<file path="src/rtl/pipe_pkg.sv">
// Shared opcode constants, FSM state type and enable bundle for the hazard controller.
package pipe_pkg;
    localparam logic [4:0] OP_NOP   = 5'd0;
    localparam logic [4:0] OP_LOAD  = 5'd20;
    localparam logic [4:0] OP_STORE = 5'd21;

    typedef enum logic [0:0] {RUN, MEM_WAIT} hz_state_t;

    typedef struct packed {
        logic pc;
        logic ifid;
        logic idex;
        logic exmem;
    } pipe_en_t;
endpackage

</file>
<file path="src/rtl/pipeline_hazard_ctrl_sat_counter.sv">
// Saturating up-counter; sticks at all-ones instead of wrapping.
module sat_counter #(
    parameter int CNT_W = 16
) (
    input  logic             clk,
    input  logic             rst,
    input  logic             inc,
    output logic [CNT_W-1:0] cnt
);
    always_ff @(posedge clk or posedge rst) begin
        if (rst)
            cnt <= '0;
        else if (inc && cnt != '1)
            cnt <= cnt + 1'b1;
    end
endmodule

</file>
<file path="src/rtl/pipeline_hazard_ctrl.sv">
// Pipeline hazard controller: load-use bubbles, taken-branch flushes and
// multi-cycle MEM stalls with timeout, plus stall/flush performance counters.
module pipeline_hazard_ctrl
    import pipe_pkg::*;
#(
    parameter int OP_W    = 5,
    parameter int REG_W   = 9,
    parameter int TIMEOUT = 64,
    parameter int CNT_W   = 16
) (
    input  logic             clk,
    input  logic             rst,
    input  logic [REG_W-1:0] id_rs1,
    input  logic [REG_W-1:0] id_rs2,
    input  logic             id_use1,
    input  logic             id_use2,
    input  logic [OP_W-1:0]  ex_opcode,
    input  logic [REG_W-1:0] ex_rd,
    input  logic             ex_br_taken,
    input  logic [OP_W-1:0]  mem_opcode,
    input  logic             mem_ready,
    output logic             pc_en,
    output logic             ifid_en,
    output logic             idex_en,
    output logic             exmem_en,
    output logic             ifid_flush,
    output logic             idex_flush,
    output logic             mem_err,
    output logic [CNT_W-1:0] stall_cnt,
    output logic [CNT_W-1:0] flush_cnt
);
    localparam int WC_W = $clog2(TIMEOUT + 1);
    localparam logic [WC_W-1:0] WC_LAST = WC_W'(TIMEOUT - 1);

    hz_state_t       state;
    logic [WC_W-1:0] wait_cnt;
    pipe_en_t        en;
    logic            mem_is_ls, load_use, stall_inc, flush_inc;

    assign mem_is_ls = (mem_opcode == OP_W'(OP_LOAD)) || (mem_opcode == OP_W'(OP_STORE));
    assign load_use  = (ex_opcode == OP_W'(OP_LOAD)) && (ex_rd != '0) &&
                       ((id_use1 && id_rs1 == ex_rd) || (id_use2 && id_rs2 == ex_rd));

    always_comb begin
        en         = '0;
        ifid_flush = 1'b0;
        idex_flush = 1'b0;
        stall_inc  = 1'b0;
        flush_inc  = 1'b0;
        if (rst) begin
            ifid_flush = 1'b1;
            idex_flush = 1'b1;
        end else begin
            case (state)
                RUN: begin
                    if (mem_is_ls && !mem_ready) begin
                        stall_inc = 1'b1;
                    end else if (ex_br_taken) begin
                        en         = '1;
                        ifid_flush = 1'b1;
                        idex_flush = 1'b1;
                        flush_inc  = 1'b1;
                    end else if (load_use) begin
                        // Freeze PC and IF/ID, inject a bubble into ID/EX.
                        en.idex    = 1'b1;
                        en.exmem   = 1'b1;
                        idex_flush = 1'b1;
                        stall_inc  = 1'b1;
                    end else begin
                        en = '1;
                    end
                end
                MEM_WAIT: begin
                    if (mem_ready) begin
                        en = '1;
                    end else begin
                        stall_inc = 1'b1;
                        // On timeout EX/MEM overwrites the abandoned access.
                        if (wait_cnt == WC_LAST)
                            en.exmem = 1'b1;
                    end
                end
                default: ;
            endcase
        end
    end

    always_ff @(posedge clk or posedge rst) begin
        if (rst) begin
            state    <= RUN;
            wait_cnt <= '0;
            mem_err  <= 1'b0;
        end else begin
            mem_err <= 1'b0;
            case (state)
                RUN: begin
                    if (mem_is_ls && !mem_ready) begin
                        state    <= MEM_WAIT;
                        wait_cnt <= WC_W'(1);
                    end
                end
                MEM_WAIT: begin
                    if (mem_ready) begin
                        state    <= RUN;
                        wait_cnt <= '0;
                    end else if (wait_cnt == WC_LAST) begin
                        state    <= RUN;
                        wait_cnt <= '0;
                        mem_err  <= 1'b1;
                    end else begin
                        wait_cnt <= wait_cnt + 1'b1;
                    end
                end
                default: state <= RUN;
            endcase
        end
    end

    assign pc_en    = en.pc;
    assign ifid_en  = en.ifid;
    assign idex_en  = en.idex;
    assign exmem_en = en.exmem;

    sat_counter #(.CNT_W(CNT_W)) u_stall_cnt (
        .clk (clk),
        .rst (rst),
        .inc (stall_inc),
        .cnt (stall_cnt)
    );

    sat_counter #(.CNT_W(CNT_W)) u_flush_cnt (
        .clk (clk),
        .rst (rst),
        .inc (flush_inc),
        .cnt (flush_cnt)
    );
endmodule
</file>
<file path="config.mk">
export PLATFORM = ihp-sg13g2
export DESIGN_NAME = pipeline_hazard_ctrl
export DESIGN_NICKNAME = d
export VERILOG_FILES = /design/src/rtl/pipe_pkg.sv /design/src/rtl/pipeline_hazard_ctrl_sat_counter.sv /design/src/rtl/pipeline_hazard_ctrl.sv
export SDC_FILE = /design/constraint.sdc
export NUM_CORES = 1
export LEC_CHECK = 0
export BUFFER_PORTS_ARGS = -buffer_cell sg13g2_buf_4
export CAP_MARGIN = 5
export CORE_ASPECT_RATIO = 0.9
export CORE_MARGIN = 20
export CORE_UTILIZATION = 49
export CTS_BUF_LIST = sg13g2_buf_4
export DETAILED_ROUTE_END_ITERATION = 10
export PLACE_DENSITY_LB_ADDON = 0.15
export SLEW_MARGIN = 10
export SYNTH_ARGS = -nofsm -noshare
export SYNTH_HDL_FRONTEND = slang
export SYNTH_SLANG_ARGS = --single-unit
</file>
<file path="constraint.sdc">
create_clock -name clk -period 1.32 [get_ports clk]
set_input_delay 0 -clock clk [delete_from_list [all_inputs] [get_ports clk]]
set_output_delay 0 -clock clk [all_outputs]
set_load 0.02 [all_outputs]
</file>
# Word-level counts from Yosys, hierarchy flattened
# Index checks and enable logic that the tools add are counted.
word_totals:
  output_inout_bits: 39
  reg_bits: 41
  elab_cells: 62
classes:
  bitwise: 1
  add_sub_neg: 3
  reduce_logical: 11
  muxes: 33
  n_eq_ne: 9
op_table:
  columns: ["op", "n"]
  rows:
  - ["16-bit by 1-bit adder with 16-bit output, second input constant", 2]
  - ["16-bit != test, second input constant", 2]
  - ["1-bit 2-to-1 mux", 21]
  - ["7-bit 2-to-1 mux", 3]
  - ["9-bit equality test", 2]
  - ["5-bit equality test, second input constant", 3]
  - ["7-bit one-hot mux with 2 select lines", 1]
  - ["4-bit 2-to-1 mux", 3]
  - ["9-bit nonzero test", 1]
  - ["4-bit one-hot mux with 2 select lines", 1]
  - ["7-bit by 1-bit adder with 7-bit output, second input constant", 1]
  - ["7-bit by 6-bit equality test with 1-bit output, second input constant", 1]
  - ["1-bit logical AND", 7]
  - ["1-bit one-hot mux with 2 select lines", 2]
  - ["3-bit 2-to-1 mux", 1]
  - ["1-bit logical OR", 2]
  - ["2-bit 2-to-1 mux", 1]
  - ["2-bit != test, second input constant", 1]
  - ["1-bit zero test", 1]
  - ["1-bit NOT", 1]

# Depth between registers and ports, before layout
# Gate-level depths: netlist of the first run.
depth:
  word_depth: 10
  depth_mapped: 9
  mapped_depth_nobuf: 6

# Hierarchy
# From an unflattened synthesis of the first run, not the netlist that was laid out.
hier_totals:
  hier_cells: 248
  hier_area_um2: 4107.8
modules_own_cells:
  columns: ["module", "n_inst", "cells_per_inst", "area_per_inst_um2"]
  rows:
  - ["sat_counter", 2, 76, 1386.2]
  - ["pipeline_hazard_ctrl", 1, 96, 1335.4]

# Least setup slack after synthesis of the first run
# Ideal clock, no wire load.
synth_path:
  kind: "reg-to-reg"
  start: "register u_stall_cnt.cnt[1]"
  end: "register u_stall_cnt.cnt[6]"
  period_less_slack_ps: 1451
  setup_ps: 124
  t_arrival_ps: 1327
  t_required_ps: 1196
  setup_slack_ps: -131
  stages_incl_launch_ff: 8
  path_cell_list: "dfrbpq_1 -> nand4_1 -> nor4_2 -> a21o_2 -> buf_8 -> nor4_1 -> a21o_1 -> or4_1"
synth_via:
  elab_chain_len: 2
  elab_cells_between_ends: 3
synth_lines:
  columns: ["element", "line", "source"]
  rows:
  - ["start: declaration", "pipeline_hazard_ctrl_sat_counter.sv:8", "output logic [CNT_W-1:0] cnt"]
  - ["start signal: assignment", "pipeline_hazard_ctrl_sat_counter.sv:14", "cnt <= cnt + 1'b1;"]
  - ["branches (longest 2 deep; another with 16-bit by 1-bit adder with 16-bit output)", null, null]
# Parallel ways; which one is timed is not known.
# A chain may end at the register's enable or synchronous reset.

# Worst setup path in the final report of the first run
layout_path:
  start: "register u_stall_cnt.cnt[3]"
  end: "register u_stall_cnt.cnt[8]"
# The elaborated chain is that of the path after synthesis.

==> impl_results.md, run 1 <==
- Antenna Cells: 0
- Hold Fails Final Rpt: 0
- Fin worst setup slack: -0.0112 ns
- Starting Density: 52.2%
- Final HPWL DP: 8170 um
- Switching Fraction: 25.2%
- Final Util: between 70% and 80%
- Area of the core: 0.00889 mm2
- Die H: 132 um
- 1st-pass router iterations: 4
- Unrepaired setup endpoints after global routing: true
- Hold path start: mem_ready
- Critical path launch point type: flop
- Min-delay worst type: in -> reg
- Static Leak: 204 nW
- Critical Path End Type: flop
- Mux contribution to synthesized area: roughly 2.3%
- Detailed Route WL: around 10,000 um
- Setup violators final: 3
- Max-cap viol count: 0
- WP buf/inv: 2
- Routed Antenna Nets: 0
- Sequential share of power: 55.9%
- Total Routing Usage GR: 7.52%
- Status: complete, but fails checks
- Die width: 143 um
- XOR/XNOR Fraction of Synth Area: roughly 12%
- Residual DRC: 0
- Synth area leader: dfrbpq_1
- CP peak stage delay: 0.19 ns
- Final min period: 1.33 ns
- Post-synthesis simple-gate area fraction: 30.2%
- Worst path required time: between 1 and 1.5 ns
- Pint: 2.70 mW
- Failing checks: negative setup slack
- Max-fanout violation count: 0
- FF-to-FF Start: u_stall_cnt.cnt[3]
- PwrDens: ~570 mW/mm2
- Most common cell after layout, fill and taps aside: buf_4
- Share of the synthesized area in the top cell type: a little over two fifths
- Cells after Synth: 288
- WL/cell: around 24 um
- Vias in the first global route: around 2,500
- Sequential area share after synthesis: roughly 43%
- # nets final: ~460
- Routed via count: 2,467
- Synth-to-Final Area Change: 35.6%
- Post-synthesis compound-gate area fraction: 6.92%
- FF+latch count, synth: 41
- Initial antenna violation count: 0
- Fmax: 0.751 GHz
- Most frequent cells in the layout: 90 x buf_4, 42 x buf_1, 33 x dfrbpq_1
- R2r worst-path depth: 8
- Largest family of logic cells by synthesized area: simple AND/OR/NAND/NOR gates
- Placement Rows: 23
- Worst-Skew Late Latency: approximately 0.23 ns
- Main area contributors after synthesis: dfrbpq_1 43%, xor2_1 7.2%, xnor2_1 5.0%, nand2_1 4.1%, nor4_1 4.0%
- WP data arrival: 1.43 ns
- # Taps: 0
- Net Switching: 0.910 mW
- Gr ovfl total: 0
- I/O Buffers: 80
- Hold-fix buffers at CTS: 0
- Clk slew on worst S/H paths: ~0.040 ns
- Num ports: 82
- Critical Path, Cell by Cell: nand4_1 > buf_1 > nor4_2 > a21o_2 > buf_2 > nor3_1 > a22oi_1 > xnor2_1
- Synth Cell Area: 0.00464 mm2
- Final period util: 101%
- Share of layout cells above drive strength 1: between 20% and 30%
- Ys Warns: 1
- Via density: 5.82
- Net Count, Synth: 331
- Largest delay contributor family on the critical path: simple AND/OR/NAND/NOR gates
- Pin count of the biggest net entering global routing: 9
- Least-Margin Pin Slew: 0.316 ns
- Worst setup startpoint: u_stall_cnt.cnt[3]
- Hold EP: wait_cnt[1]
- Setup TNS: -0.0237 ns
- Yosys cell types: 32
- CTS tree: built
- Clock Skews: 0.00654 ns
- Reg2Reg Setup Slack: -0.01 ns
- Reg2reg end: u_stall_cnt.cnt[8]
- Die area: around 0.019 mm2
- Clock network fraction of total power: 15.2%
- First-pass GRT wire length: 16,000 um
- VDD IR-drop max: 0.00572 V
- Gate power share: 28.9%
- H-tree depth: 3
- Worst Hold Depth: 4
- Gpl congestion: 0.595
- Clock buffer count from CTS: 9
- Rel. slew slack: 87.4%
- CP max-delay cell: dfrbpq_2
- Avg Cell Area, Syn: 16.1 um2
- CP Class: reg -> reg
- Clk sinks: 41
- Root Buffer: buf_4
- Crit-path max FO: 5
- Max Slew Vio Count: 0
- Clk buf depth: 2
- Initial drt markers: 130
power by group through the flow:
stage	Combinational [mW]	Clock, mW	Sequential, mW
floorplan	0.396	0	2.16
global placement	0.964	0	2.03
detailed placement	0.987	0	2.04
CTS	1.00	0.562	2.02
global route	1.13	0.610	2.04
finish	1.04	0.551	2.02
repair_timing:
action                                  in CTS  in global routing
setup buffers                                3                  8
endpoints found under the setup margin       8                 28
gates resized for setup                      2                 19
pin swaps                                    2                  9
cloned                                       0                  0
per-layer routing:
metal	wire length [um]	global-route usage, %	vias to the layer above
Metal1	-	-	1320
Metal2	5140	17.9	1097
Metal3	4850	12.7	46
Metal4	260	0	4
Metal5	57	0	-
synthesized netlist by cell type, drive strengths merged:
library cell / n
nand2: 26
and4: 7
dfrbpq: 41
xnor2: 16
a21o: 4
or4: 7
nand2b: 5
nand3b: 1
inv: 12
and2: 8
and3: 4
a21oi: 13
nand4: 9
nor4: 18
mux2: 6
o21ai: 10
a22oi: 5
nand3: 19
xor2: 23
nor3: 14
buf: 13
or2: 4
nor2: 17
nor2b: 5
or3: 1
layout make-up:
cell class,instances,area (um2)
timing repair buffer,133,1570
fill,434,2590
inverter,12,65.3
clock buffer,9,131
sequential,41,2020
clock inverter,7,38.1
multi-input combinational,222,2470
tightest hold or removal path, cell delays in order:
cell and delay, ns:
buf_4 0.08, nor2b_1 0.07, nand2_1 0.05, o21ai_1 0.05
cell families after synthesis:
group,Yosys count
mux,6
buf+inv,25
xor+xnor,39
compound gates,32
simple gates,145
flops,41
flip-flops by register name, indices dropped and copies added (netlist names):
register / cells
wait_cnt: 7
mem_err: 1
u_stall_cnt.cnt: 16
state: 1
u_flush_cnt.cnt: 16
how the worst max path moves through the flow:
stage	endpoint	cells after the start
floorplan	u_stall_cnt.cnt[6]	7
finish	u_stall_cnt.cnt[8]	8
global route	u_stall_cnt.cnt[8]	7
detailed placement	u_stall_cnt.cnt[9]	7
global placement	u_stall_cnt.cnt[8]	7
CTS	u_flush_cnt.cnt[11]	5
stage by stage:
step / instances / hold slack [ns] / worst slack [ns] / area, um2 / total power [mW]
2_1_floorplan: 288 / 0.0585 / 0.00508 / 4680 / 2.56
5_1_grt: 424 / 0.0502 / -0.0639 / 6290 / 3.78
3_5_place_dp: 397 / 0.233 / -0.0197 / 5970 / 3.02
6_report: 424 / 0.0565 / -0.0112 / 6290 / 3.61
4_1_cts: 416 / 0.0463 / -0.00829 / 6170 / 3.58
3_3_place_gp: 397 / 0.233 / 0.0490 / 5970 / 2.99
Note: power is estimated with default switching activity, not from simulation.
==> run 2: changes to the inputs <==
==> constraint.sdc (replaced) <==
create_clock -name clk -period 1.32 [get_ports clk]
set_input_delay 0.198 -clock clk [delete_from_list [all_inputs] [get_ports clk]]
set_output_delay 0.198 -clock clk [all_outputs]
set_load 0.02 [all_outputs]
==> run 2 against run 1 <==
  * Critical path type is now in -> out
  * Sequential share of layout area shrank 1.2 points
  * Clock-buffer cell count is the same
  * Final cell count grew 2.6%
  * Clock power grew 2%
  * Routed wire length grew 6.4%
  * Die area is the same
  * Non-clock buffer count grew 11
  * Setup slack lost 0.027 ns
  * Clock skew grew 0.0023 ns
  * First-iteration DRC count grew 22%
  * Worst hold slack gained 0.16 ns
  * Combinational power grew 4%
  * The flow still finishes with violations (negative setup slack)
==> impl_results.md, run 2 (synthesis gave the netlist of run 1 again) <==
- Status: complete, but fails checks
- Failing checks: negative setup slack
- Least-Margin Pin Slew: 0.238 ns (-0.0774 ns)
- Placed inst area: 0.00605 mm2 (+1.5%)
- Area of the core: 0.00889 mm2 (unchanged)
- Gpl congestion: 0.596 (+0.25%)
- Reg2Reg Setup Slack: 0.05 ns (+0.06 ns)
- R2r worst-path depth: 7 (-1)
- # Taps: 0 (unchanged)
- Share of layout cells above drive strength 1: 30.6% (+1.1 points)
- # nets final: 473 (+2.4%)
- Static Leak: 194 nW (-4.9%)
- VDD IR-drop max: 0.0127 V (+120%)
- 1st-pass router iterations: 4 (unchanged)
- Setup violators final: 3 (unchanged)
- Clk buf depth: 2 (unchanged)
- Clock Skews: 0.00883 ns (+0.00229 ns)
- Clk sinks: 41 (unchanged)
- Initial antenna violation count: 0 (unchanged)
- Detailed Route WL: 11,000 um (+6.4%)
- Final HPWL DP: 8380 um (+2.6%)
- Hold-fix buffers at CTS: 0 (unchanged)
- Initial drt markers: 158 (+22%)
- Die width: 143 um (unchanged)
- WP buf/inv: 2 (unchanged)
- Final cell count without fillers: 435 (+2.6%)
- Rel. slew slack: 90.5% (+3.1 points)
- Die H: 132 um (unchanged)
- Gr ovfl total: 0 (unchanged)
- WHS: 0.213 ns (+0.157 ns)
- Vias in the first global route: 2,517 (+0.40%)
- I/O Buffers: 80 (unchanged)
- Starting Density: 52.2% (unchanged)
- WL/cell: 25.2 um (+3.7%)
- Critical Path, Cell by Cell: buf_8 > xor2_1 > nor4_2 > and4_1 > or2_1 > nand3_1 > nand2b_1 > buf_8
- WP data arrival: 1.16 ns (-0.27 ns)
- Total Routing Usage GR: 7.78% (+0.26 points)
- Fillers: 421 (-3.0%)
- CP max-delay cell: and4_1
- Final min period: 1.36 ns (+0.0269 ns)
- Critical path launch point type: input port
- Hold Fails Final Rpt: 0 (unchanged)
- Reg2reg end: u_stall_cnt.cnt[11]
- Most common cell after layout, fill and taps aside: buf_4
- Num ports: 82 (unchanged)
- PwrDens: 559 mW/mm2 (-2.6%)
- Antenna Cells: 0 (unchanged)
- Biggest regs: u_flush_cnt.cnt: 16 flops, u_stall_cnt.cnt: 16 flops, wait_cnt: 7 flops
- Overall power: 3.65 mW (+1.1%)
- Via density: 5.80 (-0.28%)
- Pin count of the biggest net entering global routing: 9 (unchanged)
- Fmax: 0.736 GHz (-2.0%)
- Die area: 0.0189 mm2 (unchanged)
- First-pass GRT wire length: 16,400 um (+2.2%)
- Routed Antenna Nets: 0 (unchanged)
- Unrepaired setup endpoints after global routing: true
- Fin worst setup slack: -0.0381 ns (-0.0269 ns)
- FF-to-FF Start: u_stall_cnt.cnt[7]
- Root Buffer: buf_4
- Max-fanout violation count: 0 (unchanged)
- Routed via count: 2,524 (+2.3%)
- Max Slew Vio Count: 0 (unchanged)
- Final Util: 73.5% (+2.7 points)
- Crit-path max FO: 3 (-2)
- Dpl cells: 403 (+1.5%)
- Max-cap viol count: 0 (unchanged)
- Setup TNS: -0.0932 ns (-0.0695 ns)
- Worst path required time: 1.12 ns (-0.30 ns)
- Placement Rows: 23 (unchanged)
- Residual DRC: 0 (unchanged)
- Design Area, Final: 0.00654 mm2 (+3.9%)
- Cell mode on critical path: buf_8
- CP Class: in -> out
- Clk slew on worst S/H paths: 0.05 ns (about the same)
- Critical Path End Type: output port
- Clock buffer count from CTS: 9 (unchanged)
- H-tree depth: 3 (unchanged)
- CP peak stage delay: 0.20 ns (about the same)
- CTS tree: built
- Min-delay worst type: in -> async
- Place WS: -0.0717 ns (-0.0520 ns)
- Largest delay contributor family on the critical path: simple AND/OR/NAND/NOR gates
- Most frequent cells in the layout: 91 x buf_4, 51 x buf_1, 32 x dfrbpq_1
- Synth-to-Final Area Change: 40.9%
- Worst-Skew Late Latency: 0.23 ns (about the same)
- Final period util: 103% (+2.0 points)
==> run 2: metal layers <==
layer / track usage [%] / up-vias / routed length (um)
Metal5: 0 / - / 0
Metal4: 0 / 0 / 443
Metal3: 12.3 / 66 / 4790
Metal2: 19.6 / 1117 / 5720
Metal1: - / 1341 / -
==> run 2: worst max path at each step <==
stage / startpoint / to / slack, ns / cells past startpoint
3_5_place_dp: ex_rd[2] / u_stall_cnt.cnt[6] / -0.07 / 9
2_1_floorplan: u_stall_cnt.cnt[2] / u_stall_cnt.cnt[6] / -0.006 / 7
5_1_grt: ex_rd[0] / idex_flush / -0.09 / 8
6_report: ex_rd[0] / idex_flush / -0.04 / 8
4_1_cts: wait_cnt[2] / exmem_en / -0.005 / 7
3_3_place_gp: ex_rd[2] / u_stall_cnt.cnt[6] / -0.04 / 9
==> run 2: timing repair <==
item / 4_1_cts / 5_1_grt
hold endpoints to repair: 0 / 0
setup buffers: 2 / 14
pin swaps: 1 / 14
setup endpoints to repair: 6 / 25
gates resized for setup: 11 / 14
==> run 2: worst register-to-register path, stage by stage (launching register included) <==
cell      delay, ns
dfrbpq_2       0.20
nand4_1        0.20
nor4_2         0.16
a21o_2         0.22
buf_8          0.11
nor4_1         0.04
a22oi_1        0.12
xnor2_1        0.11
==> run 2: cell type report <==
class                   count  area, um2  area share, %
multi-input cells         222       2500           38.2
flip-flops and latches     41       2020           31.0
repair buffers            144       1780           27.2
clock buffers               9        131           2.00
inverters                  12       67.1           1.03
clock inverters             7       38.1          0.583
==> run 2: report_power, final <==
group	switching, mW	internal [mW]
clock network	0.296	0.266
registers	0.0851	1.93
logic	0.555	0.522
total	0.936	2.72
==> run 3: changes to the inputs <==
--- a/config.mk
+++ b/config.mk
@@ -9,10 +9,10 @@
 export CAP_MARGIN = 5
 export CORE_ASPECT_RATIO = 0.9
 export CORE_MARGIN = 20
-export CORE_UTILIZATION = 49
+export CORE_UTILIZATION = 55
 export CTS_BUF_LIST = sg13g2_buf_4
 export DETAILED_ROUTE_END_ITERATION = 10
-export PLACE_DENSITY_LB_ADDON = 0.15
+export PLACE_DENSITY = 0.95
 export SLEW_MARGIN = 10
 export SYNTH_ARGS = -nofsm -noshare
 export SYNTH_HDL_FRONTEND = slang
==> constraint.sdc (replaced) <==
create_clock -name clk -period 1.55 [get_ports clk]
set_input_delay 0.2325 -clock clk [delete_from_list [all_inputs] [get_ports clk]]
set_output_delay 0.2325 -clock clk [all_outputs]
set_load 0.02 [all_outputs]
==> run 3 against run 2 <==
  * Register-to-register slack better by 0.05 ns
  * The flow now finishes without violations
  * Critical endpoint is now u_stall_cnt.cnt[9]
  * Highest routed layer unchanged
  * Global-route usage rose by 0.81 points
  * Clock skew decreased by 0.0026 ns
  * Via count shrank 3.0%
  * Die area is 7.8% lower
  * Largest power group unchanged
  * Combinational power decreased by 28%
  * Clock power fell by 16%
  * First-iteration DRC count decreased by 12%
  * Worst hold slack gained 0.059 ns
==> impl_results.md, run 3 (synthesis gave the netlist of run 1 again) <==
- VDD IR-drop max: 0.00393 V (-69%)
- Clk buf depth: 2 (unchanged)
- Fmax: 0.689 GHz
- Final HPWL DP: 8630 um (+3.0%)
- Critical path launch point type: flop
- Die width: 137 um (-4.0%)
- Final period util: 93.6%
- Least-Margin Pin Slew: 0.268 ns (+0.0300 ns)
- Pin count of the biggest net entering global routing: 9 (unchanged)
- Initial drt markers: 139 (-12%)
- Hold Fails Final Rpt: 0 (unchanged)
- Num ports: 82 (unchanged)
- Most common cell after layout, fill and taps aside: buf_4
- Antenna Cells: 0 (unchanged)
- Starting Density: 57.8% (+5.6 points)
- Gpl congestion: 0.625 (+4.7%)
- Routed via count: 2,448 (-3.0%)
- # nets final: 441 (-6.8%)
- Final Util: 75.6% (+2.1 points)
- PwrDens: 496 mW/mm2 (-11%)
- Gr ovfl total: 0 (unchanged)
- FF/Latch Area: 0.00201 mm2 (-0.54%)
- Max-cap viol count: 0 (unchanged)
- Biggest regs: u_flush_cnt.cnt: 16 flops, u_stall_cnt.cnt: 16 flops, wait_cnt: 7 flops
- Setup violators final: 0 (-3)
- Most frequent cells in the layout: 89 x buf_4, 38 x dfrbpq_1, 28 x buf_1
- Clock buffer count from CTS: 9 (unchanged)
- Crit-path max FO: 8 (+5)
- Setup TNS: 0 ns (+0.0932 ns)
- Share of layout cells above drive strength 1: 26.1% (-4.5 points)
- Unrepaired setup endpoints after global routing: false
- Via density: 6.07 (+4.7%)
- Sequential share of power: 58.3% (+3.2 points)
- Critical Path End Type: flop
- Clk slew on worst S/H paths: 0.05 ns (about the same)
- Clk sinks: 41 (unchanged)
- WL/cell: 26.2 um (+4.2%)
- WHS: 0.273 ns (+0.0593 ns)
- CP Class: reg -> reg
- Gate power share: 26.0% (-3.5 points)
- Clock Skews: 0.00625 ns (-0.00258 ns)
- First-pass GRT wire length: 16,500 um (+1.1%)
- I/O Buffers: 80 (unchanged)
- Rel. slew slack: 89.3% (-1.2 points)
- Status: finished, final reports clean
- Routed Antenna Nets: 0 (unchanged)
- Pint: 2.24 mW (-17%)
- Max-fanout violation count: 0 (unchanged)
- Net Switching: 0.765 mW (-18%)
- Worst path required time: 1.65 ns (+0.53 ns)
- Total Routing Usage GR: 8.59% (+0.81 points)
- Max Slew Vio Count: 0 (unchanged)
- 1st-pass router iterations: 4 (unchanged)
- Area of the core: 0.00802 mm2 (-9.7%)
- Area of the multi-input gates: 0.00242 mm2 (-3.3%)
- Initial antenna violation count: 0 (unchanged)
- Switching Fraction: 25.4% (-0.20 points)
- Min-delay worst type: in -> reg
- Detailed Route WL: 10,600 um (-3.5%)
- # Taps: 0 (unchanged)
- CTS tree: built
- Clock network fraction of total power: 15.6% (+0.2 points)
- Fillers: 344 (-18%)
- Residual DRC: 0 (unchanged)
- Static Leak: 170 nW (-12%)
- WP data arrival: 1.55 ns (+0.39 ns)
- Placement Rows: 22 (-4.3%)
- Root Buffer: buf_4
- Vias in the first global route: 2,432 (-3.4%)
- Worst-Skew Late Latency: 0.23 ns (about the same)
- H-tree depth: 3 (unchanged)
- Die H: 127 um (-3.9%)
- Synth-to-Final Area Change: 30.8%
- Final min period: around 1.5 ns
- Die area: 0.0174 mm2 (-7.8%)
[run 3: cell types whose count changed in the layout (fill, tap and decap cells not counted), moves of 3 or more]
cell	previous run	this run
nor4_1	12	16
nor3_1	10	13
buf_1	51	28
nor3_2	4	1
nor4_2	6	2
dfrbpq_2	9	3
buf_8	3	0
dfrbpq_1	32	38
[run 3: final timing paths]
path,start,end,slack [ns],depth (start not counted)
worst max-delay path,u_stall_cnt.cnt[8],u_stall_cnt.cnt[9],0.1,7
worst min-delay path,mem_ready,wait_cnt[1],0.27,4
worst max register to register,u_stall_cnt.cnt[8],u_stall_cnt.cnt[9],0.1,7
worst min register to register,wait_cnt[6],mem_err,0.28,1
max in group asynchronous,rst,u_stall_cnt.cnt[8],0.78,4
min in group asynchronous,rst,u_flush_cnt.cnt[13],0.29,2
[run 3: per-layer routing]
layer	part of all wire, %	wire, um	GRT usage (%)
Metal2	51	5400	21.5
Metal3	47	4940	13.9
Metal4	2.3	240	0.139
Metal5	0	0	0
[run 3: area by class of cell]
class / instances / share of cell area, %
Multi-Input combinational cell: 222 / 39.9
Sequential cell: 41 / 33.2
Timing Repair Buffer: 112 / 23.1
Clock buffer: 9 / 2.15
Inverter: 12 / 1.11
Clock inverter: 7 / 0.628
[run 3: timing repair]
action,4_1_cts,5_1_grt
setup buffers,0,1
setup endpoints to repair,0,2
hold buffers,0,0
resized for setup,0,7
[run 3: stage by stage]
step	area [um2]	instances	setup slack, ns	total power [mW]
after CTS	6040	402	0.0184	3.02
after floorplan	4640	288	0.0538	2.17
after global routing	6070	403	0.0119	3.15
final	6070	403	0.0992	3.01
after detailed placement	5870	386	0.0566	2.55
after global placement	5870	386	0.113	2.51
[run 3: worst max-delay path, cell delays in order (launching register included)]
cell and delay [ns]:
dfrbpq_1 0.24, nand4_1 0.23, nor4_2 0.20, a21o_2 0.20, buf_1 0.14, nor4_1 0.07
a22oi_1 0.13, xnor2_1 0.11
[run 3: power groups by stage]
stage / registers, mW / clock network [mW] / logic [mW]
after floorplan: 1.84 / 0 / 0.333
after global placement: 1.76 / 0 / 0.747
after detailed placement: 1.77 / 0 / 0.780
after CTS: 1.75 / 0.483 / 0.785
after global routing: 1.77 / 0.526 / 0.846
final: 1.75 / 0.470 / 0.783
